This design was run with modified .lib files in place of the original ASAP7 PDK's. Gate delays, capacitances and power were changed (see the excerpt below), so these are not the results of the original ASAP7. The PDK's .lef, .gds and wire RC files are unchanged.

<file path="src/rtl/reg_file_2r1w_pkg.sv">
// Shared types, default sizes and the byte-strobe merge for the 2R1W register file.
package reg_file_pkg;

  localparam int unsigned DEF_DATA_W = 16;
  localparam int unsigned DEF_ADDR_W = 3;

  // Upper bound on DATA_W handled by strb_merge; callers cast to/from their width.
  localparam int unsigned MAX_DATA_W = 128;
  localparam int unsigned MAX_STRB_W = MAX_DATA_W / 8;

  typedef enum logic [0:0] {
    IDLE  = 1'b0,
    CLEAR = 1'b1
  } clr_state_e;

  // Take new bytes where the strobe is set, keep old bytes elsewhere.
  function automatic logic [MAX_DATA_W-1:0] strb_merge(
    input logic [MAX_DATA_W-1:0] old_d,
    input logic [MAX_DATA_W-1:0] new_d,
    input logic [MAX_STRB_W-1:0] strb
  );
    logic [MAX_DATA_W-1:0] mask;
    logic [MAX_STRB_W-1:0] s;
    mask = '0;
    s    = strb;
    // Build the byte mask MSB-first by shifting, so no variable bit-selects are needed.
    for (int unsigned i = 0; i < MAX_STRB_W; i++) begin
      mask = {mask[MAX_DATA_W-9:0], {8{s[MAX_STRB_W-1]}}};
      s    = {s[MAX_STRB_W-2:0], 1'b0};
    end
    return (new_d & mask) | (old_d & ~mask);
  endfunction

endpackage

</file>
<file path="src/rtl/reg_file_2r1w_if.sv">
// Bus between the datapath controller (master) and the register file (slave).
//   Wr*      : write request, address, data, byte strobes
//   RdEnX/RdAddrX -> RdDataX/RdValidX : read ports A and B, 1-cycle latency
//   Clr -> Busy : bulk clear start and in-progress flag
interface reg_file_2r1w_if #(
  parameter int unsigned DATA_W = reg_file_pkg::DEF_DATA_W,
  parameter int unsigned ADDR_W = reg_file_pkg::DEF_ADDR_W
);
  import reg_file_pkg::*;

  localparam int unsigned STRB_W = DATA_W / 8;

  logic              WrEn;
  logic [ADDR_W-1:0] WrAddr;
  logic [DATA_W-1:0] WrData;
  logic [STRB_W-1:0] WrStrb;
  logic              RdEnA;
  logic [ADDR_W-1:0] RdAddrA;
  logic [DATA_W-1:0] RdDataA;
  logic              RdValidA;
  logic              RdEnB;
  logic [ADDR_W-1:0] RdAddrB;
  logic [DATA_W-1:0] RdDataB;
  logic              RdValidB;
  logic              Clr;
  logic              Busy;

  modport master (
    output WrEn, WrAddr, WrData, WrStrb,
    output RdEnA, RdAddrA, RdEnB, RdAddrB, Clr,
    input  RdDataA, RdValidA, RdDataB, RdValidB, Busy
  );

  modport slave (
    input  WrEn, WrAddr, WrData, WrStrb,
    input  RdEnA, RdAddrA, RdEnB, RdAddrB, Clr,
    output RdDataA, RdValidA, RdDataB, RdValidB, Busy
  );

endinterface

</file>
<file path="src/rtl/reg_file_2r1w_rd_port.sv">
// Registered read port with write-first bypass and optional hardwired-zero entry 0.
//   rd_en/rd_addr  : read request (already gated off while a clear runs)
//   mem_data       : current contents of entry[rd_addr]
//   wr_en/wr_*     : the write committing this cycle (already qualified)
//   rd_data        : registered read data, holds when no read
//   rd_valid       : one-cycle pulse per accepted read
module reg_file_rd_port
  import reg_file_pkg::*;
#(
  parameter int unsigned DATA_W   = DEF_DATA_W,
  parameter int unsigned ADDR_W   = DEF_ADDR_W,
  parameter bit          ZERO_REG = 1'b0
) (
  input  logic                CLK,
  input  logic                RST,
  input  logic                rd_en,
  input  logic [ADDR_W-1:0]   rd_addr,
  input  logic [DATA_W-1:0]   mem_data,
  input  logic                wr_en,
  input  logic [ADDR_W-1:0]   wr_addr,
  input  logic [DATA_W-1:0]   wr_data,
  input  logic [DATA_W/8-1:0] wr_strb,
  output logic [DATA_W-1:0]   rd_data,
  output logic                rd_valid
);

  logic [DATA_W-1:0] rd_next;

  // On an address hit the read sees the post-write merged value.
  always_comb begin
    rd_next = mem_data;
    if (wr_en && (wr_addr == rd_addr)) begin
      rd_next = DATA_W'(strb_merge(MAX_DATA_W'(mem_data), MAX_DATA_W'(wr_data),
                                   MAX_STRB_W'(wr_strb)));
    end
    if (ZERO_REG && (rd_addr == '0)) begin
      rd_next = '0;
    end
  end

  always_ff @(posedge CLK or negedge RST) begin
    if (!RST) begin
      rd_data  <= '0;
      rd_valid <= 1'b0;
    end else begin
      rd_valid <= rd_en;
      if (rd_en) begin
        rd_data <= rd_next;
      end
    end
  end

endmodule

</file>
<file path="src/rtl/reg_file_2r1w.sv">
// DEPTH x DATA_W register file: one byte-strobed write port, two registered read
// ports with write-first bypass, optional zero entry 0, sequenced bulk clear.
//   CLK, RST : clock and asynchronous active-low reset
//   bus      : slave side of reg_file_2r1w_if (write, read A/B, Clr/Busy)
module reg_file_2r1w
  import reg_file_pkg::*;
#(
  parameter int unsigned DATA_W   = DEF_DATA_W,
  parameter int unsigned ADDR_W   = DEF_ADDR_W,
  parameter bit          ZERO_REG = 1'b0
) (
  input  logic            CLK,
  input  logic            RST,
  reg_file_2r1w_if.slave  bus
);

  localparam int unsigned DEPTH = 32'd1 << ADDR_W;

  logic [DATA_W-1:0] mem [DEPTH];
  clr_state_e        state_q, state_d;
  logic [ADDR_W-1:0] cnt_q, cnt_d;
  logic              busy;
  logic              wr_go;
  logic [DATA_W-1:0] wr_merged;
  logic [DATA_W-1:0] rd_data_a, rd_data_b;
  logic              rd_valid_a, rd_valid_b;

  assign busy = (state_q == CLEAR);

  // Writes are blocked during a clear; entry 0 is read-only when hardwired to zero.
  assign wr_go = bus.WrEn && !busy && !(ZERO_REG && (bus.WrAddr == '0));

  assign wr_merged = DATA_W'(strb_merge(MAX_DATA_W'(mem[bus.WrAddr]),
                                        MAX_DATA_W'(bus.WrData),
                                        MAX_STRB_W'(bus.WrStrb)));

  // Clear FSM state register.
  always_ff @(posedge CLK or negedge RST) begin
    if (!RST) begin
      state_q <= IDLE;
      cnt_q   <= '0;
    end else begin
      state_q <= state_d;
      cnt_q   <= cnt_d;
    end
  end

  // Clear FSM next state: one entry per cycle, exactly DEPTH cycles in CLEAR.
  always_comb begin
    state_d = state_q;
    cnt_d   = cnt_q;
    case (state_q)
      IDLE: begin
        if (bus.Clr) begin
          state_d = CLEAR;
          cnt_d   = '0;
        end
      end
      CLEAR: begin
        if (cnt_q == ADDR_W'(DEPTH - 1)) begin
          state_d = IDLE;
          cnt_d   = '0;
        end else begin
          cnt_d = cnt_q + ADDR_W'(1);
        end
      end
      default: begin
        state_d = IDLE;
        cnt_d   = '0;
      end
    endcase
  end

  // Storage: clear sequence has priority; writes are already blocked while busy.
  always_ff @(posedge CLK or negedge RST) begin
    if (!RST) begin
      mem <= '{default: '0};
    end else if (busy) begin
      mem[cnt_q] <= '0;
    end else if (wr_go) begin
      mem[bus.WrAddr] <= wr_merged;
    end
  end

  reg_file_rd_port #(
    .DATA_W   (DATA_W),
    .ADDR_W   (ADDR_W),
    .ZERO_REG (ZERO_REG)
  ) u_rd_a (
    .CLK      (CLK),
    .RST      (RST),
    .rd_en    (bus.RdEnA && !busy),
    .rd_addr  (bus.RdAddrA),
    .mem_data (mem[bus.RdAddrA]),
    .wr_en    (wr_go),
    .wr_addr  (bus.WrAddr),
    .wr_data  (bus.WrData),
    .wr_strb  (bus.WrStrb),
    .rd_data  (rd_data_a),
    .rd_valid (rd_valid_a)
  );

  reg_file_rd_port #(
    .DATA_W   (DATA_W),
    .ADDR_W   (ADDR_W),
    .ZERO_REG (ZERO_REG)
  ) u_rd_b (
    .CLK      (CLK),
    .RST      (RST),
    .rd_en    (bus.RdEnB && !busy),
    .rd_addr  (bus.RdAddrB),
    .mem_data (mem[bus.RdAddrB]),
    .wr_en    (wr_go),
    .wr_addr  (bus.WrAddr),
    .wr_data  (bus.WrData),
    .wr_strb  (bus.WrStrb),
    .rd_data  (rd_data_b),
    .rd_valid (rd_valid_b)
  );

  assign bus.RdDataA  = rd_data_a;
  assign bus.RdValidA = rd_valid_a;
  assign bus.RdDataB  = rd_data_b;
  assign bus.RdValidB = rd_valid_b;
  assign bus.Busy     = busy;

endmodule
</file>
<file path="src/flat_wrapper.sv">
// flat-port wrapper written by rule: the top's interface ports become plain ports
module reg_file_2r1w_flat import reg_file_pkg::*;
#(
  parameter int unsigned DATA_W   = DEF_DATA_W,
  parameter int unsigned ADDR_W   = DEF_ADDR_W,
  parameter bit          ZERO_REG = 1'b0
)
  (CLK, RST, bus_WrEn, bus_WrAddr, bus_WrData, bus_WrStrb, bus_RdEnA, bus_RdAddrA, bus_RdEnB, bus_RdAddrB, bus_Clr, bus_RdDataA, bus_RdValidA, bus_RdDataB, bus_RdValidB, bus_Busy);
  reg_file_2r1w_if #(.DATA_W(DATA_W), .ADDR_W(ADDR_W)) bus_i ();
  input  logic CLK;
  input  logic RST;
  input wire logic [$bits(bus_i.WrEn)-1:0] bus_WrEn;
  input wire logic [$bits(bus_i.WrAddr)-1:0] bus_WrAddr;
  input wire logic [$bits(bus_i.WrData)-1:0] bus_WrData;
  input wire logic [$bits(bus_i.WrStrb)-1:0] bus_WrStrb;
  input wire logic [$bits(bus_i.RdEnA)-1:0] bus_RdEnA;
  input wire logic [$bits(bus_i.RdAddrA)-1:0] bus_RdAddrA;
  input wire logic [$bits(bus_i.RdEnB)-1:0] bus_RdEnB;
  input wire logic [$bits(bus_i.RdAddrB)-1:0] bus_RdAddrB;
  input wire logic [$bits(bus_i.Clr)-1:0] bus_Clr;
  output wire logic [$bits(bus_i.RdDataA)-1:0] bus_RdDataA;
  output wire logic [$bits(bus_i.RdValidA)-1:0] bus_RdValidA;
  output wire logic [$bits(bus_i.RdDataB)-1:0] bus_RdDataB;
  output wire logic [$bits(bus_i.RdValidB)-1:0] bus_RdValidB;
  output wire logic [$bits(bus_i.Busy)-1:0] bus_Busy;
  assign bus_i.WrEn = bus_WrEn;
  assign bus_i.WrAddr = bus_WrAddr;
  assign bus_i.WrData = bus_WrData;
  assign bus_i.WrStrb = bus_WrStrb;
  assign bus_i.RdEnA = bus_RdEnA;
  assign bus_i.RdAddrA = bus_RdAddrA;
  assign bus_i.RdEnB = bus_RdEnB;
  assign bus_i.RdAddrB = bus_RdAddrB;
  assign bus_i.Clr = bus_Clr;
  assign bus_RdDataA = bus_i.RdDataA;
  assign bus_RdValidA = bus_i.RdValidA;
  assign bus_RdDataB = bus_i.RdDataB;
  assign bus_RdValidB = bus_i.RdValidB;
  assign bus_Busy = bus_i.Busy;
  reg_file_2r1w #(.DATA_W(DATA_W), .ADDR_W(ADDR_W), .ZERO_REG(ZERO_REG)) u_core (.CLK(CLK), .RST(RST), .bus(bus_i));
endmodule
</file>
<file path="config.mk">
export PLATFORM = asap7
export DESIGN_NAME = reg_file_2r1w_flat
export DESIGN_NICKNAME = d
export VERILOG_FILES = /design/src/rtl/reg_file_2r1w_pkg.sv /design/src/rtl/reg_file_2r1w_if.sv /design/src/rtl/reg_file_2r1w_rd_port.sv /design/src/rtl/reg_file_2r1w.sv /design/src/flat_wrapper.sv
export SDC_FILE = /design/constraint.sdc
export NUM_CORES = 1
export LEC_CHECK = 0
export ABC_AREA = 1
export BUFFER_PORTS_ARGS = -buffer_cell BUFx2_ASAP7_75t_R
export CORE_MARGIN = 1
export CORE_UTILIZATION = 30
export CORNER = TC
export CTS_BUF_LIST = BUFx4_ASAP7_75t_R
export DETAILED_ROUTE_END_ITERATION = 16
export GPL_ROUTABILITY_DRIVEN = 0
export GPL_TIMING_DRIVEN = 0
export HOLD_SLACK_MARGIN = 2.0
export SETUP_SLACK_MARGIN = 40.0
export SYNTH_ARGS = -nofsm -noshare
export SYNTH_HDL_FRONTEND = slang
export SYNTH_HIERARCHICAL = 1
export SYNTH_MINIMUM_KEEP_SIZE = 0
export SYNTH_SLANG_ARGS = --single-unit
export TC_NLDM_LIB_FILES = /design/modified/asap7sc7p5t_AO_RVT_TT_nldm_211120.lib /design/modified/asap7sc7p5t_INVBUF_RVT_TT_nldm_220122.lib /design/modified/asap7sc7p5t_OA_RVT_TT_nldm_211120.lib /design/modified/asap7sc7p5t_SIMPLE_RVT_TT_nldm_211120.lib /design/modified/asap7sc7p5t_SEQ_RVT_TT_nldm_220123.lib
</file>
<file path="constraint.sdc">
# times in ps, capacitances in fF
create_clock -name CLK -period 680 [get_ports CLK]
set_input_delay 136 -clock CLK [delete_from_list [all_inputs] [get_ports CLK]]
set_output_delay 136 -clock CLK [all_outputs]
set_load 10 [all_outputs]
</file>
<file path="asap7_excerpts/config.mk">
# Some lines of asap7/config.mk
# A value set with ?= is a default, which the design's own settings replace.
export DONT_USE_CELLS          = *x1p*_ASAP7* *xp*_ASAP7*
export DONT_USE_CELLS          += SDF* ICG*
export IO_PLACER_H             ?= M4
export IO_PLACER_V             ?= M5
export PLACE_DENSITY ?= 0.60
export MIN_ROUTING_LAYER       ?= M2
export MIN_CLK_ROUTING_LAYER   ?= M4
export MAX_ROUTING_LAYER       ?= M7
</file>
<file path="asap7_excerpts/tech.lef">
# Some lines of asap7/lef/asap7_tech_1x_201209.lef
LAYER M1
  TYPE ROUTING ;
  DIRECTION VERTICAL ;
  PITCH 0.036 ;
  WIDTH 0.018 ;
END M1
LAYER M2
  TYPE ROUTING ;
  DIRECTION HORIZONTAL ;
  WIDTH 0.018 ;
  PITCH 0.045 0.036 ;
END M2
LAYER M3
  TYPE ROUTING ;
  DIRECTION VERTICAL ;
  PITCH 0.036 ;
  WIDTH 0.018 ;
END M3
LAYER M4
  TYPE ROUTING ;
  DIRECTION HORIZONTAL ;
  PITCH 0.048 ;
  WIDTH 0.024 ;
END M4
LAYER M5
  TYPE ROUTING ;
  DIRECTION VERTICAL ;
  PITCH 0.048 ;
  WIDTH 0.024 ;
END M5
LAYER M6
  TYPE ROUTING ;
  DIRECTION HORIZONTAL ;
  PITCH 0.064 ;
  WIDTH 0.032 ;
END M6
LAYER M7
  TYPE ROUTING ;
  DIRECTION VERTICAL ;
  PITCH 0.064 ;
  WIDTH 0.032 ;
  TYPE ROUTING ;
  DIRECTION VERTICAL ;
END M7
# Some lines of asap7/lef/asap7sc7p5t_28_R_1x_220121a.lef
SITE asap7sc7p5t
  CLASS CORE ;
  SIZE 0.054 BY 0.270 ;
END asap7sc7p5t
</file>
<file path="asap7_excerpts/setRC.tcl">
# Some lines of asap7/setRC.tcl
# kohm/um and fF/um, for estimates until the routed wires are extracted.
set_layer_rc -layer M2 -resistance 4.62311E-02 -capacitance 1.84542E-01
set_layer_rc -layer M3 -resistance 3.63251E-02 -capacitance 1.53955E-01
set_layer_rc -layer M4 -resistance 2.03083E-02 -capacitance 1.89434E-01
set_layer_rc -layer M5 -resistance 1.93005E-02 -capacitance 1.71593E-01
set_layer_rc -layer M6 -resistance 1.18619E-02 -capacitance 1.76146E-01
set_layer_rc -layer M7 -resistance 1.25311E-02 -capacitance 1.47030E-01
set_wire_rc -signal -resistance 3.23151E-02 -capacitance 1.73323E-01
set_wire_rc -clock -resistance 5.13971E-02 -capacitance 1.44549E-01
</file>
<file path="asap7_excerpts/modified/cells.lib">
/* Modified .lib (not the original ASAP7 values) */
/* Excerpt of the modified library that the flow read. It holds, for a selection of cell families,
   the type with the most total area after synthesis of run 1. It also covers part of the worst
   setup path after layout of run 1. Some of that path's arcs have their delay table, with only the
   index points near the path's slews and loads. Further tables are examples, with their first few
   index points only. All files have the units and conditions of the first. Other cells, attributes
   and tables are omitted. */
/* /design/modified/asap7sc7p5t_AO_RVT_TT_nldm_211120.lib (modified) */
library (asap7sc7p5t_AO_RVT_TT_nldm_211120) {
  delay_model : table_lookup;
  capacitive_load_unit (1,ff);
  leakage_power_unit : "1pW";
  time_unit : "1ps";
  voltage_unit : "1V";
  nom_voltage : 0.7;
  lu_table_template (delay_template_7x7_x1) {
    variable_1 : input_net_transition;
    variable_2 : total_output_net_capacitance;
  }
  cell (AOI21x1_ASAP7_75t_R) {
    area : 0.11664;
    leakage_power () {
      value : 316.128;
    }
    pin (Y) {
      direction : output;
      function : "(!A1 * !B) + (!A2 * !B)";
      timing () {
        related_pin : "A1";
        timing_sense : negative_unate;
        timing_type : combinational;
        cell_rise (delay_template_7x7_x1) {
          index_1 ("5, 10, 20");
          index_2 ("0.36, 0.72");
          values ( \
            "8.88191, 10.5429", \
            "10.2376, 11.8829", \
            "12.2605, 14.2411" \
          );
        }
      }
    }
    pin (A1) {
      direction : input;
      capacitance : 1.13477;
    }
    pin (A2) {
      direction : input;
      capacitance : 0.982555;
    }
    pin (B) {
      direction : input;
      capacitance : 1.15706;
    }
  }
}
/* /design/modified/asap7sc7p5t_INVBUF_RVT_TT_nldm_220122.lib (modified) */
library (asap7sc7p5t_INVBUF_RVT_TT_nldm_211120) {
  lu_table_template (delay_template_7x7_x1) {
    variable_1 : input_net_transition;
    variable_2 : total_output_net_capacitance;
  }
  cell (BUFx2_ASAP7_75t_R) {
    area : 0.0729;
    leakage_power () {
      value : 386.086;
    }
    pin (Y) {
      direction : output;
      function : "A";
      timing () {
        related_pin : "A";
        timing_sense : positive_unate;
        timing_type : combinational;
        cell_rise (delay_template_7x7_x1) {
          index_1 ("20, 40");
          index_2 ("2.88, 5.76, 11.52, 23.04");
          values ( \
            "23.9841, 29.643, 40.4575, 61.9619", \
            "29.1776, 34.8955, 45.7563, 67.2055" \
          );
        }
      }
    }
    pin (A) {
      direction : input;
      capacitance : 0.614421;
    }
  }
  cell (INVx1_ASAP7_75t_R) {
    area : 0.04374;
    leakage_power () {
      value : 103.852;
    }
    pin (Y) {
      direction : output;
      function : "!A";
    }
    pin (A) {
      direction : input;
      capacitance : 0.570334;
    }
  }
  cell (INVx4_ASAP7_75t_R) {
    area : 0.08748;
    pin (Y) {
      direction : output;
      function : "!A";
      timing () {
        related_pin : "A";
        timing_sense : negative_unate;
        timing_type : combinational;
        cell_rise (delay_template_7x7_x1) {
          index_1 ("20, 40, 80");
          index_2 ("2.88, 5.76, 11.52, 23.04");
          values ( \
            "8.02195, 10.7637, 15.093, 23.4004", \
            "10.7742, 14.5487, 20.1806, 28.8633", \
            "14.4957, 19.6688, 27.5296, 38.9218" \
          );
        }
      }
    }
    pin (A) {
      direction : input;
      capacitance : 2.14953;
    }
  }
}
/* /design/modified/asap7sc7p5t_OA_RVT_TT_nldm_211120.lib (modified) */
library (asap7sc7p5t_OA_RVT_TT_nldm_211120) {
  lu_table_template (delay_template_7x7_x1) {
    variable_1 : input_net_transition;
    variable_2 : total_output_net_capacitance;
  }
  power_lut_template (power_template_7x7_x1) {
    variable_1 : input_transition_time;
    variable_2 : total_output_net_capacitance;
  }
  cell (OAI21x1_ASAP7_75t_R) {
    area : 0.11664;
    leakage_power () {
      value : 247.95;
    }
    pin (Y) {
      direction : output;
      function : "(!A1 * !A2) + (!B)";
      timing () {
        related_pin : "A1";
        timing_sense : negative_unate;
        timing_type : combinational;
        cell_rise (delay_template_7x7_x1) {
          index_1 ("5, 10, 20");
          index_2 ("0.72, 1.44");
          values ( \
            "9.7117, 12.3905", \
            "11.1377, 13.8434", \
            "14.0955, 16.9416" \
          );
        }
      }
      internal_power () {
        related_pin : "B";
        when : "(!A1 * A2)";
        rise_power (power_template_7x7_x1) {
          index_1 ("5, 10");
          index_2 ("0.72, 1.44, 2.88");
          values ( \
            "0.329816, 0.333358, 0.33905", \
            "0.320209, 0.326624, 0.328956" \
          );
        }
      }
    }
    pin (A1) {
      direction : input;
      capacitance : 1.52399;
    }
    pin (A2) {
      direction : input;
      capacitance : 1.30492;
    }
    pin (B) {
      direction : input;
      capacitance : 1.71345;
    }
  }
}
/* /design/modified/asap7sc7p5t_SIMPLE_RVT_TT_nldm_211120.lib (modified) */
library (asap7sc7p5t_SIMPLE_RVT_TT_nldm_211120) {
  lu_table_template (delay_template_7x7_x1) {
    variable_1 : input_net_transition;
    variable_2 : total_output_net_capacitance;
  }
  power_lut_template (power_template_7x7_x1) {
    variable_1 : input_transition_time;
    variable_2 : total_output_net_capacitance;
  }
  cell (AND3x1_ASAP7_75t_R) {
    area : 0.08748;
    leakage_power () {
      value : 223.687;
    }
    pin (Y) {
      direction : output;
      function : "(A * B * C)";
      timing () {
        related_pin : "A";
        timing_sense : positive_unate;
        timing_type : combinational;
        cell_rise (delay_template_7x7_x1) {
          index_1 ("5, 10");
          index_2 ("0.72, 1.44, 2.88");
          values ( \
            "23.2174, 27.2267, 34.0835", \
            "24.5909, 28.6504, 35.4284" \
          );
        }
      }
    }
    pin (A) {
      direction : input;
      capacitance : 0.660526;
    }
    pin (B) {
      direction : input;
      capacitance : 0.619377;
    }
    pin (C) {
      direction : input;
      capacitance : 0.618565;
    }
  }
  cell (NOR2x1_ASAP7_75t_R) {
    area : 0.08748;
    leakage_power () {
      value : 159.202;
    }
    pin (Y) {
      direction : output;
      function : "(!A * !B)";
      timing () {
        related_pin : "A";
        timing_sense : negative_unate;
        timing_type : combinational;
        cell_rise (delay_template_7x7_x1) {
          index_1 ("5, 10");
          index_2 ("0.72, 1.44");
          values ( \
            "6.7422, 8.78036", \
            "7.83449, 9.88874" \
          );
        }
      }
      internal_power () {
        related_pin : "B";
        rise_power (power_template_7x7_x1) {
          index_1 ("5, 10");
          index_2 ("0.72, 1.44, 2.88");
          values ( \
            "0.221239, 0.225574, 0.22869", \
            "0.214224, 0.220896, 0.222747" \
          );
        }
      }
    }
    pin (A) {
      direction : input;
      capacitance : 0.921251;
    }
    pin (B) {
      direction : input;
      capacitance : 0.935806;
    }
  }
  cell (TIEHIx1_ASAP7_75t_R) {
    area : 0.04374;
    leakage_power () {
      value : 2.28853;
    }
    pin (H) {
      direction : output;
      function : "1";
    }
  }
  cell (XOR2x1_ASAP7_75t_R) {
    area : 0.17496;
    leakage_power () {
      value : 310.975;
    }
    pin (Y) {
      direction : output;
      function : "(A * !B) + (!A * B)";
      timing () {
        related_pin : "A";
        timing_sense : positive_unate;
        timing_type : combinational;
        when : "!B";
        cell_rise (delay_template_7x7_x1) {
          index_1 ("5, 10");
          index_2 ("0.72, 1.44, 2.88");
          values ( \
            "12.8921, 15.2567, 19.6605", \
            "14.1745, 16.4928, 20.9109" \
          );
        }
      }
    }
    pin (A) {
      direction : input;
      capacitance : 1.91394;
    }
    pin (B) {
      direction : input;
      capacitance : 1.91845;
    }
  }
}
/* /design/modified/asap7sc7p5t_SEQ_RVT_TT_nldm_220123.lib (modified) */
library (asap7sc7p5t_SEQ_RVT_TT_nldm_220123) {
  lu_table_template (delay_template_7x7) {
    variable_1 : input_net_transition;
    variable_2 : total_output_net_capacitance;
  }
  power_lut_template (passive_power_template_7x1) {
    variable_1 : input_transition_time;
  }
  cell (DFFASRHQNx1_ASAP7_75t_R) {
    area : 0.37908;
    leakage_power () {
      value : 712.731;
    }
    pin (QN) {
      direction : output;
      function : "IQN";
      timing () {
        related_pin : "CLK";
        timing_sense : non_unate;
        timing_type : rising_edge;
        cell_fall (delay_template_7x7) {
          index_1 ("20, 40, 80");
          index_2 ("5.76, 11.52");
          values ( \
            "76.3066, 95.5495", \
            "81.3544, 100.611", \
            "88.6742, 107.934" \
          );
        }
      }
    }
    pin (CLK) {
      direction : input;
      capacitance : 0.64343;
      internal_power () {
        when : "(!D * !RESETN * !SETN * !QN)";
        rise_power (passive_power_template_7x1) {
          index_1 ("5, 10, 20");
          values ( \
            "0.224292, 0.221851, 0.217752" \
          );
        }
      }
    }
    pin (D) {
      direction : input;
      capacitance : 0.780734;
    }
    pin (RESETN) {
      direction : input;
      capacitance : 1.02831;
    }
    pin (SETN) {
      direction : input;
      capacitance : 1.50044;
    }
    ff (IQN,IQNN) {
      clear : "!SETN";
      clocked_on : "CLK";
      next_state : "!D";
      preset : "!RESETN";
    }
  }
}
</file>
(results with the modified .lib)
### Word-level counts from Yosys, hierarchy flattened

Cells that the tools add are included.

| word-level totals | value |
|---|---|
| register bits after elaboration | 166 |
| input bits | 33 |
| output and inout bits | 35 |
| word-level logic and storage cells | 73 |

| cells by class | value |
|---|---|
| add/sub/neg operators | 1 |
| $lt $le $gt $ge | 6 |
| eq/ne operators | 4 |
| multiplexer cells | 24 |
| bitwise gates (word level) | 15 |
| reductions and logical operators | 9 |

Operator list:

| cell | count |
|---|---|
| 128-bit two-way mux | 2 |
| 16-bit two-way mux | 10 |
| 16-bit binary-select mux with 3-bit select | 3 |
| 128-bit bitwise AND | 1 |
| 128-bit bitwise mux | 1 |
| 128-bit NOT | 1 |
| 16-bit demux with 3-bit select | 2 |
| 16-bit bitwise AND | 4 |
| 16-bit bitwise OR | 3 |
| 4-bit greater-or-equal comparator (second input constant) | 4 |
| 16-bit NOT | 1 |
| 3-bit NOT with 4-bit output | 4 |
| 4-bit by 1-bit < comparator with 1-bit output (second input constant) | 2 |
| 1-bit logical AND | 7 |
| 3-bit == test | 2 |
| 3-bit two-way mux | 2 |
| 3-bit one-hot mux with 2 select lines | 1 |
| 3-bit by 1-bit adder with 3-bit output (second input constant) | 1 |
| 3-bit == test (second input constant) | 1 |
| 1-bit two-way mux | 2 |
| 2-bit != test (second input constant) | 1 |
| 1-bit one-hot mux with 2 select lines | 1 |
| 2-bit nonzero test | 1 |
| 1-bit logical NOT | 1 |
| 1-bit NOT | 1 |

### Logic depth before layout (Yosys ltp)

Gate-level depths: netlist of run 1.

| depth | value |
|---|---|
| depth in word-level cells | 9 |
| mapped depth | 12 |
| mapped depth without buffers | 11 |

### Hierarchy

The synthesis of run 1 kept the hierarchy.

Modules (own cells, without submodules):

| module | times used | cells an instance | area an instance (sq um) | sequential area each (sq um) |
|---|---|---|---|---|
| reg_file_2r1w | 1 | 1,577 | 188.286 | 50.039 |
| reg_file_rd_port | 2 | 213 | 24.422 | 6.444 |

### Worst setup path before layout of run 1

Ideal clock, no wire load.

| timing | value |
|---|---|
| path kind | input port to flip-flop |
| start | in bus_RdAddrB[0] |
| end | reg u_core.u_rd_b.rd_data[12] |
| library setup time | 24.6 ps |
| data arrival time | 317.2 ps |
| required time | 655.4 ps |
| setup slack | 338.2 ps |
| stages | 12 |
| path buffers | 1 |
| path through | INVx1 -> BUFx2 -> OA21x2 -> OAI21x1 -> AND3x1 -> NOR2x1 -> INVx1 -> NOR2x1 -> NOR2x1 -> NOR3x1 -> NOR2x1 -> OAI21x1 |

| on the way | value |
|---|---|
| longest elaborated chain between the ends | 7 |
| elaborated cells between the ends (all ways) | 9 |
| classes of those cells | 1 x eq/ne; 4 x mux; 3 x bitwise; 1 x reduce/logical |

RTL lines:

| item | line | source |
|---|---|---|
| start, declared | flat_wrapper.sv:19 | `input wire logic [$bits(bus_i.RdAddrB)-1:0] bus_RdAddrB;` |
| 3-bit NOT with 4-bit output (not written as such) | reg_file_2r1w.sv:112 | `.mem_data (mem[bus.RdAddrB]),` |
| 16-bit binary-select mux with 3-bit select | reg_file_2r1w.sv:112 |  |
| 16-bit two-way mux (not written as such) (2 in a row) | reg_file_2r1w.sv:112 |  |
| 16-bit bitwise AND | reg_file_2r1w_pkg.sv:31 | `return (new_d & mask) \| (old_d & ~mask);` |
| 16-bit bitwise OR | reg_file_2r1w_pkg.sv:31 |  |
| 16-bit two-way mux * | reg_file_2r1w_rd_port.sv:32 | `if (wr_en && (wr_addr == rd_addr)) begin` |
| end signal, assigned | reg_file_2r1w_rd_port.sv:48 | `rd_data <= rd_next;` |
| end, declared | reg_file_2r1w_rd_port.sv:23 | `output logic [DATA_W-1:0] rd_data,` |

Mark *: on every way between the ends. The rest lies on a longest branch, timed or not. The select of a mux whose other input is x is not followed.
A chain may end at the register's enable or synchronous reset.

### Worst setup path after layout of run 1

| timing | value |
|---|---|
| start | reg u_core.state_q (netlist: u_core/bus.Busy) |
| end | out bus_Busy |

RTL lines:

| item | line | source |
|---|---|---|
| start, declared | reg_file_2r1w.sv:20 | `clr_state_e state_q, state_d;` |
| start signal, assigned | reg_file_2r1w.sv:43 | `state_q <= state_d;` |
| end, declared | flat_wrapper.sv:25 | `output wire logic [$bits(bus_i.Busy)-1:0] bus_Busy;` |

No word-level cell between the ends.

### Cells and area after synthesis of run 1, for the excerpt's cell types

Cells by type:

| library cell | count | area (sq um) |
|---|---|---|
| DFFASRHQNx1 | 166 | 62.927 |
| NOR2x1 | 511 | 44.702 |
| OAI21x1 | 160 | 18.662 |
| AND3x1 | 154 | 13.472 |
| INVx1 | 277 | 12.116 |
| BUFx2 | 53 | 3.864 |
| AOI21x1 | 32 | 3.732 |
| XOR2x1 | 6 | 1.050 |
| INVx4 | 4 | 0.350 |
| TIEHIx1 | 3 | 0.131 |
| types not in the excerpt (18) | 637 | 76.122 |
| total | 2,003 | 237.129 |

### Slew, load and delay along the final worst setup path of run 1

With extracted wires. A load is pins plus wire; the timer also models wire resistance, so a delay can differ from the table's value at that load.

| launch | value |
|---|---|
| path kind | flip-flop to output port |
| launch clock arrival | 82.3 ps |

Arc by arc:

| library cell | timing arc | edge in and out | input wire delay (ps) | input slew (ps) | fanout | output load (fF) | arc delay (ps) |
|---|---|---|---|---|---|---|---|
| DFFASRHQNx1 | CLK to QN | rise to fall | 0.0 | 31.1 | 6 | 7.46 | 84.4 |
| INVx4 | A to Y | fall to rise | 0.7 | 62.5 | 6 | 6.77 | 18.3 |
| BUFx2 | A to Y | rise to rise | 0.5 | 22.8 | 1 | 10.13 | 38.2 |

| at the end point | value |
|---|---|
| data arrival time | 225.0 ps |
| required time | 544.0 ps |
| setup slack | 319.0 ps |

(results with the modified .lib)
==> results.yml, run 1 <==
die:
  dieArea_sq_um: 907
  start_util: 0.304
  die_h_um: 30.1
  die_x_um: 30.1
  coreArea_sq_um: 781
  rows: 103
  ios: 68
route:
  drc: 0
  wl_m3_um: 3150
  post_drt_wl_per_cell_um: 2.58
  detail_route.vias_per_cell: 6.91
  wl_um: 6510
  m2_length_um: 2570
  drt_iter0_markers: 276
  dr.pass1.iters: 4
  route.m4.wl_um: 693
  ant_nets: 0
  vias: 17500
timing:
  final-max-slew-violation-count: 0
  rsz0062_at_grt: "false"
  setup_viol: 0
  period_share: 0.531
  tightest_slew_ps: 192
  hold_violations: 0
  fmax_mhz: 2770
  period_minus_slack_ps: 361
  slew-limit-headroom: 0.401
  final.setup_skew_ps: 7.87
  totalNegativeSetupSlack_ps: 0
pwr:
  power_mw: 1.53
  powerDensity_mw_per_mm2: 5830
  p_comb_frac: 0.624
  swShare: 0.552
  p_leak_nw: 397
  seqPwrFrac: 0.230
  p_clk_frac: 0.146
  p_int_mw: 0.684
  ir_drop_uv: 1920
  switchingPower_mw: 0.843
clock_tree:
  clockBufferDepth: 2
  path_clk_slew_ps: 31
  h-tree-depth: 4
  cts_tree: "done"
  postCtsSetupRepairBufs: 0
  cts_made_buffers: 17
  ctsResizeCount: 0
  clkLatencyLatePin_ps: 84
  clock_sinks: 166
  cts_hold_buf: 0
  cts-root-buf: "BUFx4"
placement:
  placed_cell_area_sq_um: 258
  hpwl_um: 5330
  port_buffers: 67
yosys:
  synth_top_area_share: 0.265
  yosysTopAreaCell: "DFFASRHQNx1"
  synth-compound-area-share: 0.151
  synthXorXnorAreaFrac: 0.00510
  synth_comb_area_leader: "simple AND/OR/NAND/NOR gates"
  yosys_warnings: 35
  yosys.area_share.adder: 0
  synth.avg_cell_area_sq_um: 0.118
  ys_ff_latch: 166
  synth_cell_type_count: 28
  synthCells: 2003
  syn-cell-area_sq_um: 237
  yosys-top-cells-area: "DFFASRHQNx1, NOR2x1, NOR3x1, OAI21x1, AND3x1"
  yosys.area_share.simple: 0.437
  ys_seq_area_frac: 0.265
critical_path:
  critical_path.max_fanout: 6
  rr_worst_depth: 8
  criticalPathCategory: "reg2out"
  critPathArrivalTime_ps: 225
  end_kind: "output pin"
  rr_startpoint: "u_core/bus.Busy"
  cp.required_ps: 544
  worst_setup_path_start_kind: "flip-flop"
  rrSetupSlack_ps: 399
  r2r-end: "u_core/mem[123]"
cells_and_area:
  area_growth_pct: 10.4
  layout_common_cells: "NOR2x1, INVx1, NOR3x1"
  final_nets: 2288
  layout_commonest_cell: "NOR2x1"
  drive_above_1_share: 0.244
  design_area_sq_um: 262
  num_antenna_cells: 0
run_status:
  status: "complete, no violations"
global_route:
  first_global_vias: 15900
  grt_start_max_net_pins: 65
  track_usage: 0.0869
  grt_pass1_wl_um: 9530
  overflow: 0
worst_hold_path:
  min_path_type: "reg2reg"
  whs_endpoint: "u_core/u_rd_b/rd_data[6]"
  hp-start: "u_core/u_rd_b/rd_data[6]"
  holdPathStages: 3
job:
  drv_cap: 0
## through the flow
stage	instances	hold WS, ps	setup WS (ps)	util
final	2526	57.9	319	0.335
after CTS	2526	58.0	315	0.335
after floorplan	2166	57.2	338	-
after detailed placement	2494	59.4	260	0.330
after global placement	2491	59.7	125	0.329
after global routing	2526	59.3	307	0.335
## flip-flops by register name, summed over array words and instances, names as in the netlist
signal                  flops
u_core/u_rd_b/rd_data      16
u_core/u_rd_a/rd_valid      1
u_core/mem                128
u_core/cnt_q                3
u_core/u_rd_a/rd_data      16
u_core/bus.Busy             1
u_core/u_rd_b/rd_valid      1
## power by group through the flow
stage	clock (mW)	combinational (mW)	sequential (mW)
after floorplan	0	0.800	0.352
after global placement	0	0.938	0.359
after detailed placement	0	0.948	0.359
after CTS	0.225	0.952	0.352
after global routing	0.235	0.992	0.357
final	0.222	0.953	0.352
## worst max-delay path, cell delays in order (launching register included)
cell and delay (ps):
DFFASRHQNx1 84, INVx4 18, BUFx2 38
## synthesized netlist by cell type
master         n
NOR2x1       511
INVx1        277
NOR3x1       240
DFFASRHQNx1  166
OAI21x1      160
AND3x1       154
INVx2        142
OA21x2       128
BUFx2         53
AND2x2        37
AOI21x1       32
BUFx6f        22
NOR2x2        21
BUFx3         11
BUFx12f       10
BUFx4f        10
XOR2x1         6
INVx3          4
INVx4          4
AND3x4         3
TIEHIx1        3
INVx5          2
INVx8          2
AO21x1         1
AO22x1         1
AOI22x1        1
BUFx4          1
XOR2x2         1
## final cells by class
class | count | area (sq um)
Buffer | 107 | 11.9
Clock buffer | 19 | 1.94
Clock inverter | 13 | 1.81
Fill cell | 3707 | 519
Inverter | 431 | 21.5
Multi-Input combinational cell | 1296 | 141
Sequential cell | 166 | 62.9
Tap cell | 258 | 7.52
Tie cell | 166 | 7.26
Timing Repair Buffer | 70 | 6.27
## worst max-delay path by stage
stage	startpoint	to	slack, ps
2_1_floorplan	bus_RdAddrB[0]	u_core/u_rd_b/rd_data[12]	338
3_3_place_gp	RST	u_core/mem[125]	125
3_5_place_dp	bus_RdAddrB[0]	u_core/u_rd_b/rd_data[11]	260
4_1_cts	u_core/bus.Busy	bus_Busy	315
5_1_grt	u_core/bus.Busy	bus_Busy	307
6_report	u_core/bus.Busy	bus_Busy	319
## routing by layer
| metal | vias up | global-route usage | part of all wire |
|---|---|---|---|
| M6 | 2 | 0 | 0 |
| M1 | 6530 | - | - |
| M2 | 9856 | 0.205 | 0.39 |
| M3 | 995 | 0.177 | 0.48 |
| M7 | - | 0 | 0.00061 |
| M5 | 2 | 0.0106 | 0.015 |
| M4 | 75 | 0.0302 | 0.11 |
## kinds of logic after synthesis
family	Yosys count
and+or+nand+nor	966
buffers and inverters	538
AOI/OAI and AO/OA	323
DFF	166
xor gates and xnor gates	7
other	3
Note: power is estimated with default switching activity, not from simulation.
==> inputs of run 2 (changes only) <==
- ABC_AREA: 1 -> 0
- clock period: 680 -> 380 ps (I/O delays scaled with it)
(results with the modified .lib)
==> run 2 against run 1 <==
Sequential share of layout area is 7.8 points higher. Core utilization grew 1.0 points. Critical endpoint is now u_core/mem[123]. Register-to-register slack worse by 340 ps. Worst setup slack got worse by 260 ps. Wire length down 18%. Final area is 25% lower.
==> results.yml, run 2 <==
yosys:
  yosys_warnings: 35
  synth-main-ff-cell: "DFFASRHQNx1"
  synth.avg_cell_area_sq_um: 0.129
  synth.most_common_cell: "INVx1"
  synthArstFlopShare: 1.00
  synth_top_area_share: 0.362
  yosys-top-cells-area: "DFFASRHQNx1, OA211x2, NAND2x1, AO21x1, NOR2x1"
  yosysTopAreaCell: "DFFASRHQNx1"
  ys_seq_area_frac: 0.362
  syn-cell-area_sq_um: 174
  synthCells: 1350
  yosys-top-cells-count: "INVx1, DFFASRHQNx1, NAND2x1, OA211x2, AO21x1"
  synth_cell_type_count: 35
  ys_ff_latch: 166
cells_and_area:
  design_area_sq_um: 197
  num_antenna_cells: 0
  fillers: 2669
  layout_common_cells: "INVx1, DFFASRHQNx1, TIEHIx1"
  largest_register_ffs: 128
  layout_commonest_cell: "INVx1"
  reg_top3: "u_core/mem: 128 flops, u_core/u_rd_a/rd_data: 16 flops, u_core/u_rd_b/rd_data: 16 flops"
  register_area_sq_um: 62.9
  drive_above_1_share: 0.302
  regMostFlops: "u_core/mem"
  area_growth_pct: 13.6
  final_nets: 1635
  multi_input_area_sq_um: 93.6
clock_tree:
  path_clk_slew_ps: 33
  cts_hold_buf: 1
  postCtsSetupRepairBufs: 0
  ctsResizeCount: 0
  cts_tree: "done"
  cts-root-buf: "BUFx4"
  h-tree-depth: 4
  clock_sinks: 166
  clockBufferDepth: 2
  clkLatencyLatePin_ps: 85
  cts_made_buffers: 17
global_route:
  grt_start_max_net_pins: 62
  grt_pass1_wl_um: 7650
  first_global_vias: 12300
  overflow: 0
  track_usage: 0.0938
die:
  ios: 68
  rows: 88
  dieArea_sq_um: 680
  die_h_um: 26.1
  coreArea_sq_um: 571
  start_util: 0.304
  die_x_um: 26.1
route:
  ant_nets: 0
  post_drt_wl_per_cell_um: 2.99
  drc: 0
  drt_iter0_markers: 525
  detail_route.vias_per_cell: 8.00
  wl_um: 5360
  dr.pass1.iters: 5
  vias: 14300
placement:
  port_buffers: 67
  hpwl_um: 4180
  placed_cell_area_sq_um: 192
  place_ws_ps: -2.18
critical_path:
  worst_setup_path_start_kind: "flip-flop"
  cp_cell_sequence: "BUFx2 -> BUFx2 -> AND4x2 -> AOI21x1 -> BUFx2 -> AO22x2"
  criticalPathCategory: "reg2reg"
  critPathBufInv: 3
  cp.required_ps: 459
  slowest_delay_ps: 68
  end_kind: "flip-flop"
  crit_path_top_delay_cell: "AND4x2"
  critPathArrivalTime_ps: 405
  cp_common_cell: "BUFx2"
  cp_top_family: "buffers and inverters"
  critical_path.max_fanout: 10
timing:
  hold_violations: 0
  final-max-slew-violation-count: 0
  period_minus_slack_ps: 326
  period_share: 0.857
  totalNegativeSetupSlack_ps: 0
  slew-limit-headroom: 0.450
  fmax_mhz: 3070
  tightest_slew_ps: 176
  setup_viol: 0
  post-route-worst-setup-slack_ps: 54.4
  final.setup_skew_ps: 7.64
  rsz0062_at_grt: "false"
run_status:
  status: "complete, no violations"
pwr:
  p_leak_nw: 325
  ir_drop_uv: 3660
  swShare: 0.513
  seqPwrFrac: 0.301
  p_comb_frac: 0.508
  powerDensity_mw_per_mm2: 11300
  p_clk_frac: 0.191
  power_mw: 2.22
  p_int_mw: 1.08
  switchingPower_mw: 1.14
worst_hold_path:
  min_path_type: "in2reg"
job:
  drv_cap: 0
==> run 2: path summary, 6_finish.rpt <==
path | startpoint | to | slack, ps | depth (start not counted)
min | bus_Clr | u_core/bus.Busy | 12 | 3
max reg2reg | u_core/bus.Busy | u_core/mem[123] | 54 | 6
max | u_core/bus.Busy | u_core/mem[123] | 54 | 6
max in group asynchronous | RST | u_core/mem[67] | 224 | 3
min reg2reg | u_core/u_rd_a/rd_data[0] | u_core/u_rd_a/rd_data[0] | 61 | 1
min in group asynchronous | RST | u_core/u_rd_a/rd_data[1] | 16 | 2
==> run 2: power by group through the flow <==
stage	sequential (mW)	combinational (mW)	clock (mW)
after floorplan	0.646	0.914	0
after global placement	0.680	1.11	0
after detailed placement	0.679	1.12	0
after CTS	0.668	1.12	0.429
after global routing	0.678	1.17	0.446
final	0.668	1.13	0.424
==> run 2: cell families (layout without fill, tap and decap cells) <==
group	Yosys count	in the layout	share of synthesized area
other	3	166	0.000755
AOI/OAI and AO/OA	447	447	0.310
buffers and inverters	295	397	0.0990
and+or+nand+nor	430	430	0.220
xor gates and xnor gates	9	9	0.00830
DFF	166	166	0.362
==> run 2: cell type report <==
| type | instances | share of cell area |
|---|---|---|
| multi-input combinational | 886 | 0.474 |
| tap | 176 | 0.0260 |
| tie | 166 | 0.0368 |
| buffer | 109 | 0.0459 |
| timing repair buffer | 70 | 0.0299 |
| sequential | 166 | 0.319 |
| inverter | 186 | 0.0412 |
| clock buffer | 17 | 0.00879 |
| clock inverter | 15 | 0.0185 |
==> run 2: tightest hold or removal path: cells and delay by family <==
family	cells	cell delay, ps
buffers and inverters	2	26
AOI/OAI and AO/OA	1	11
==> run 2: routing by layer <==
metal | vias up | global-route usage | wire length (um)
M1 | 5009 | - | -
M6 | 0 | 0 | 1
M2 | 8095 | 0.226 | 2020
M7 | - | 0 | 0
M5 | 4 | 0.0186 | 123
M4 | 91 | 0.0371 | 738
M3 | 1133 | 0.178 | 2480
==> run 2: through the flow <==
stage               hold slack [ps]  instances  utilization
floorplan                      57.2       1513            -
global placement               63.2       1756        0.334
detailed placement             62.2       1758        0.336
CTS                            7.24       1791        0.346
global route                   4.38       1791        0.346
finish                         11.9       1791        0.346
==> inputs of run 3 (changes only) <==
- CAP_MARGIN: default -> 20
- clock period: 380 -> 310 ps (I/O delays scaled with it)
(results with the modified .lib)
==> run 3 against run 2 <==
Count of clock-buffer cells in the layout grew 1. Hold slack lost 4.9 ps. Final area grew 1.5%. Core utilization grew 0.50 points. Wire length grew 1.9%. Via count grew 2.6%. Critical path type unchanged. Largest cell class unchanged. Highest routed layer unchanged.
==> results.yml, run 3 (synthesis results as in run 2) <==
clock_tree:
  path_clk_slew_ps: 32
  clock_sinks: 166
  cts_tree: "done"
  clockBufferDepth: 2
  cts-root-buf: "BUFx4"
  cts_made_buffers: 17
  h-tree-depth: 4
  clkLatencyLatePin_ps: 84
cells_and_area:
  layout_commonest_cell: "INVx1"
  largest_register_ffs: 128
  reg_top3: "u_core/mem: 128 flops, u_core/u_rd_a/rd_data: 16 flops, u_core/u_rd_b/rd_data: 16 flops"
  drive_above_1_share: 0.318
  regMostFlops: "u_core/mem"
  final_nets: 1659
  layout_common_cells: "INVx1, DFFASRHQNx1, TIEHIx1"
  num_antenna_cells: 0
  post-route-util: 0.351
  area_growth_pct: 15.2
  fillers: 2765
  design_area_sq_um: 200
timing:
  setup_viol: 0
  fmax_mhz: 3730
  tightest_slew_ps: 190
  slew-limit-headroom: 0.405
  totalNegativeSetupSlack_ps: 0
  period_minus_slack_ps: 268
  hold_violations: 0
  period_share: 0.866
  final.setup_skew_ps: 8.87
  final-max-slew-violation-count: 0
  post-route-worst-setup-slack_ps: 41.7
  rsz0062_at_grt: "true"
critical_path:
  criticalPathCategory: "reg2reg"
  critPathArrivalTime_ps: 331
  rr_startpoint: "u_core/bus.Busy"
  cp-startpoint: "u_core/bus.Busy"
  r2r-end: "u_core/u_rd_a/rd_data[7]"
  critical_path.max_fanout: 8
  end_kind: "flip-flop"
  rr_worst_depth: 8
  worst_setup_path_start_kind: "flip-flop"
  cp.required_ps: 373
  rrSetupSlack_ps: 42
die:
  coreArea_sq_um: 571
  start_util: 0.304
  die_h_um: 26.1
  die_x_um: 26.1
  dieArea_sq_um: 680
  rows: 88
  ios: 68
placement:
  port_buffers: 67
  hpwl_um: 4200
  placed_cell_area_sq_um: 193
  place_ws_ps: -50.9
route:
  drt_iter0_markers: 551
  drc: 0
  dr.pass1.iters: 6
  ant_nets: 0
  vias: 14700
  wl_um: 5460
  detail_route.vias_per_cell: 8.10
  post_drt_wl_per_cell_um: 3.01
pwr:
  p_clk_frac: 0.182
  swShare: 0.507
  p_leak_nw: 342
  powerDensity_mw_per_mm2: 13700
  seqPwrFrac: 0.298
  p_comb_frac: 0.520
  p_int_mw: 1.36
  ir_drop_uv: 4250
  switchingPower_mw: 1.39
global_route:
  grt_pass1_wl_um: 7700
  overflow: 0
  grt_start_max_net_pins: 60
  track_usage: 0.0949
  first_global_vias: 12200
worst_hold_path:
  min_path_type: "in2async"
run_status:
  status: "complete, no violations"
job:
  drv_cap: 0
==> run 3: cell count changes in the layout (fill, tap and decap cells not counted), moves of 4 or more <==
cell / previous run / this run
BUFx3: 17 / 40
INVx1: 186 / 180
BUFx6f: 4 / 13
BUFx2: 151 / 138
INVx2: 1 / 6
BUFx4f: 2 / 6
INVx5: 1 / 6
==> run 3: worst max-delay path by stage <==
| stage | slack (ps) | cells past startpoint | to |
|---|---|---|---|
| after floorplan | 40 | 9 | u_core/u_rd_a/rd_data[6] |
| after global placement | -147 | 1 | u_core/mem[81] |
| after detailed placement | -51 | 7 | u_core/mem[126] |
| after CTS | 37 | 8 | u_core/u_rd_a/rd_data[1] |
| after global routing | 35 | 3 | bus_Busy |
| final | 42 | 8 | u_core/u_rd_a/rd_data[7] |
==> run 3: layout make-up <==
class	instances	area, sq um	area share
Tie cell	166	7.26	0.0363
Clock inverter	14	2.60	0.0130
Inverter	186	8.22	0.0411
Tap cell	176	5.13	0.0256
Clock buffer	18	1.84	0.00917
Multi-Input combinational cell	886	94.2	0.470
Buffer	109	10.2	0.0507
Timing Repair Buffer	94	7.92	0.0395
Sequential cell	166	62.9	0.314
==> run 3: stage by stage <==
stage	hold WS, ps	power [mW]	instances
after floorplan	43.2	1.92	1513
after global placement	63.1	2.20	1756
after detailed placement	63.3	2.21	1758
after CTS	2.04	2.72	1805
after global routing	2.18	2.84	1815
final	7.01	2.75	1815
==> run 3: layer usage <==
| metal | up-vias | wire length, um | share of wire | GRT usage |
|---|---|---|---|---|
| M7 | - | 0 | 0 | 0 |
| M6 | 0 | 1 | 0.00018 | 0 |
| M5 | 4 | 104 | 0.019 | 0.0163 |
| M4 | 107 | 693 | 0.13 | 0.0292 |
| M3 | 1283 | 2540 | 0.46 | 0.181 |
| M2 | 8257 | 2130 | 0.39 | 0.238 |
| M1 | 5057 | - | - | - |
==> run 3: critical path, cell delays in order (launching register included) <==
cell	delay [ps]
DFFASRHQNx1	58
BUFx6f	25
BUFx12f	20
AND2x2	26
INVx2	8
OR5x1	40
BUFx3	26
AND3x1	23
AOI221x1	18
==> run 3: repair_timing <==
action / CTS / global route
pin swaps: 4 / 19
hold buffers: 7 / 5
endpoints found under the setup margin: 116 / 95
hold endpoints to repair: 65 / 8
gates cloned: 1 / 0
resized for setup: 15 / 10
setup buffers: 7 / 5
==> run 3: power by group through the flow <==
stage	clock, mW	combinational, mW	sequential, mW
after floorplan	0	1.13	0.792
after global placement	0	1.36	0.834
after detailed placement	0	1.38	0.833
after CTS	0.502	1.40	0.820
after global routing	0.525	1.48	0.833
final	0.500	1.43	0.820
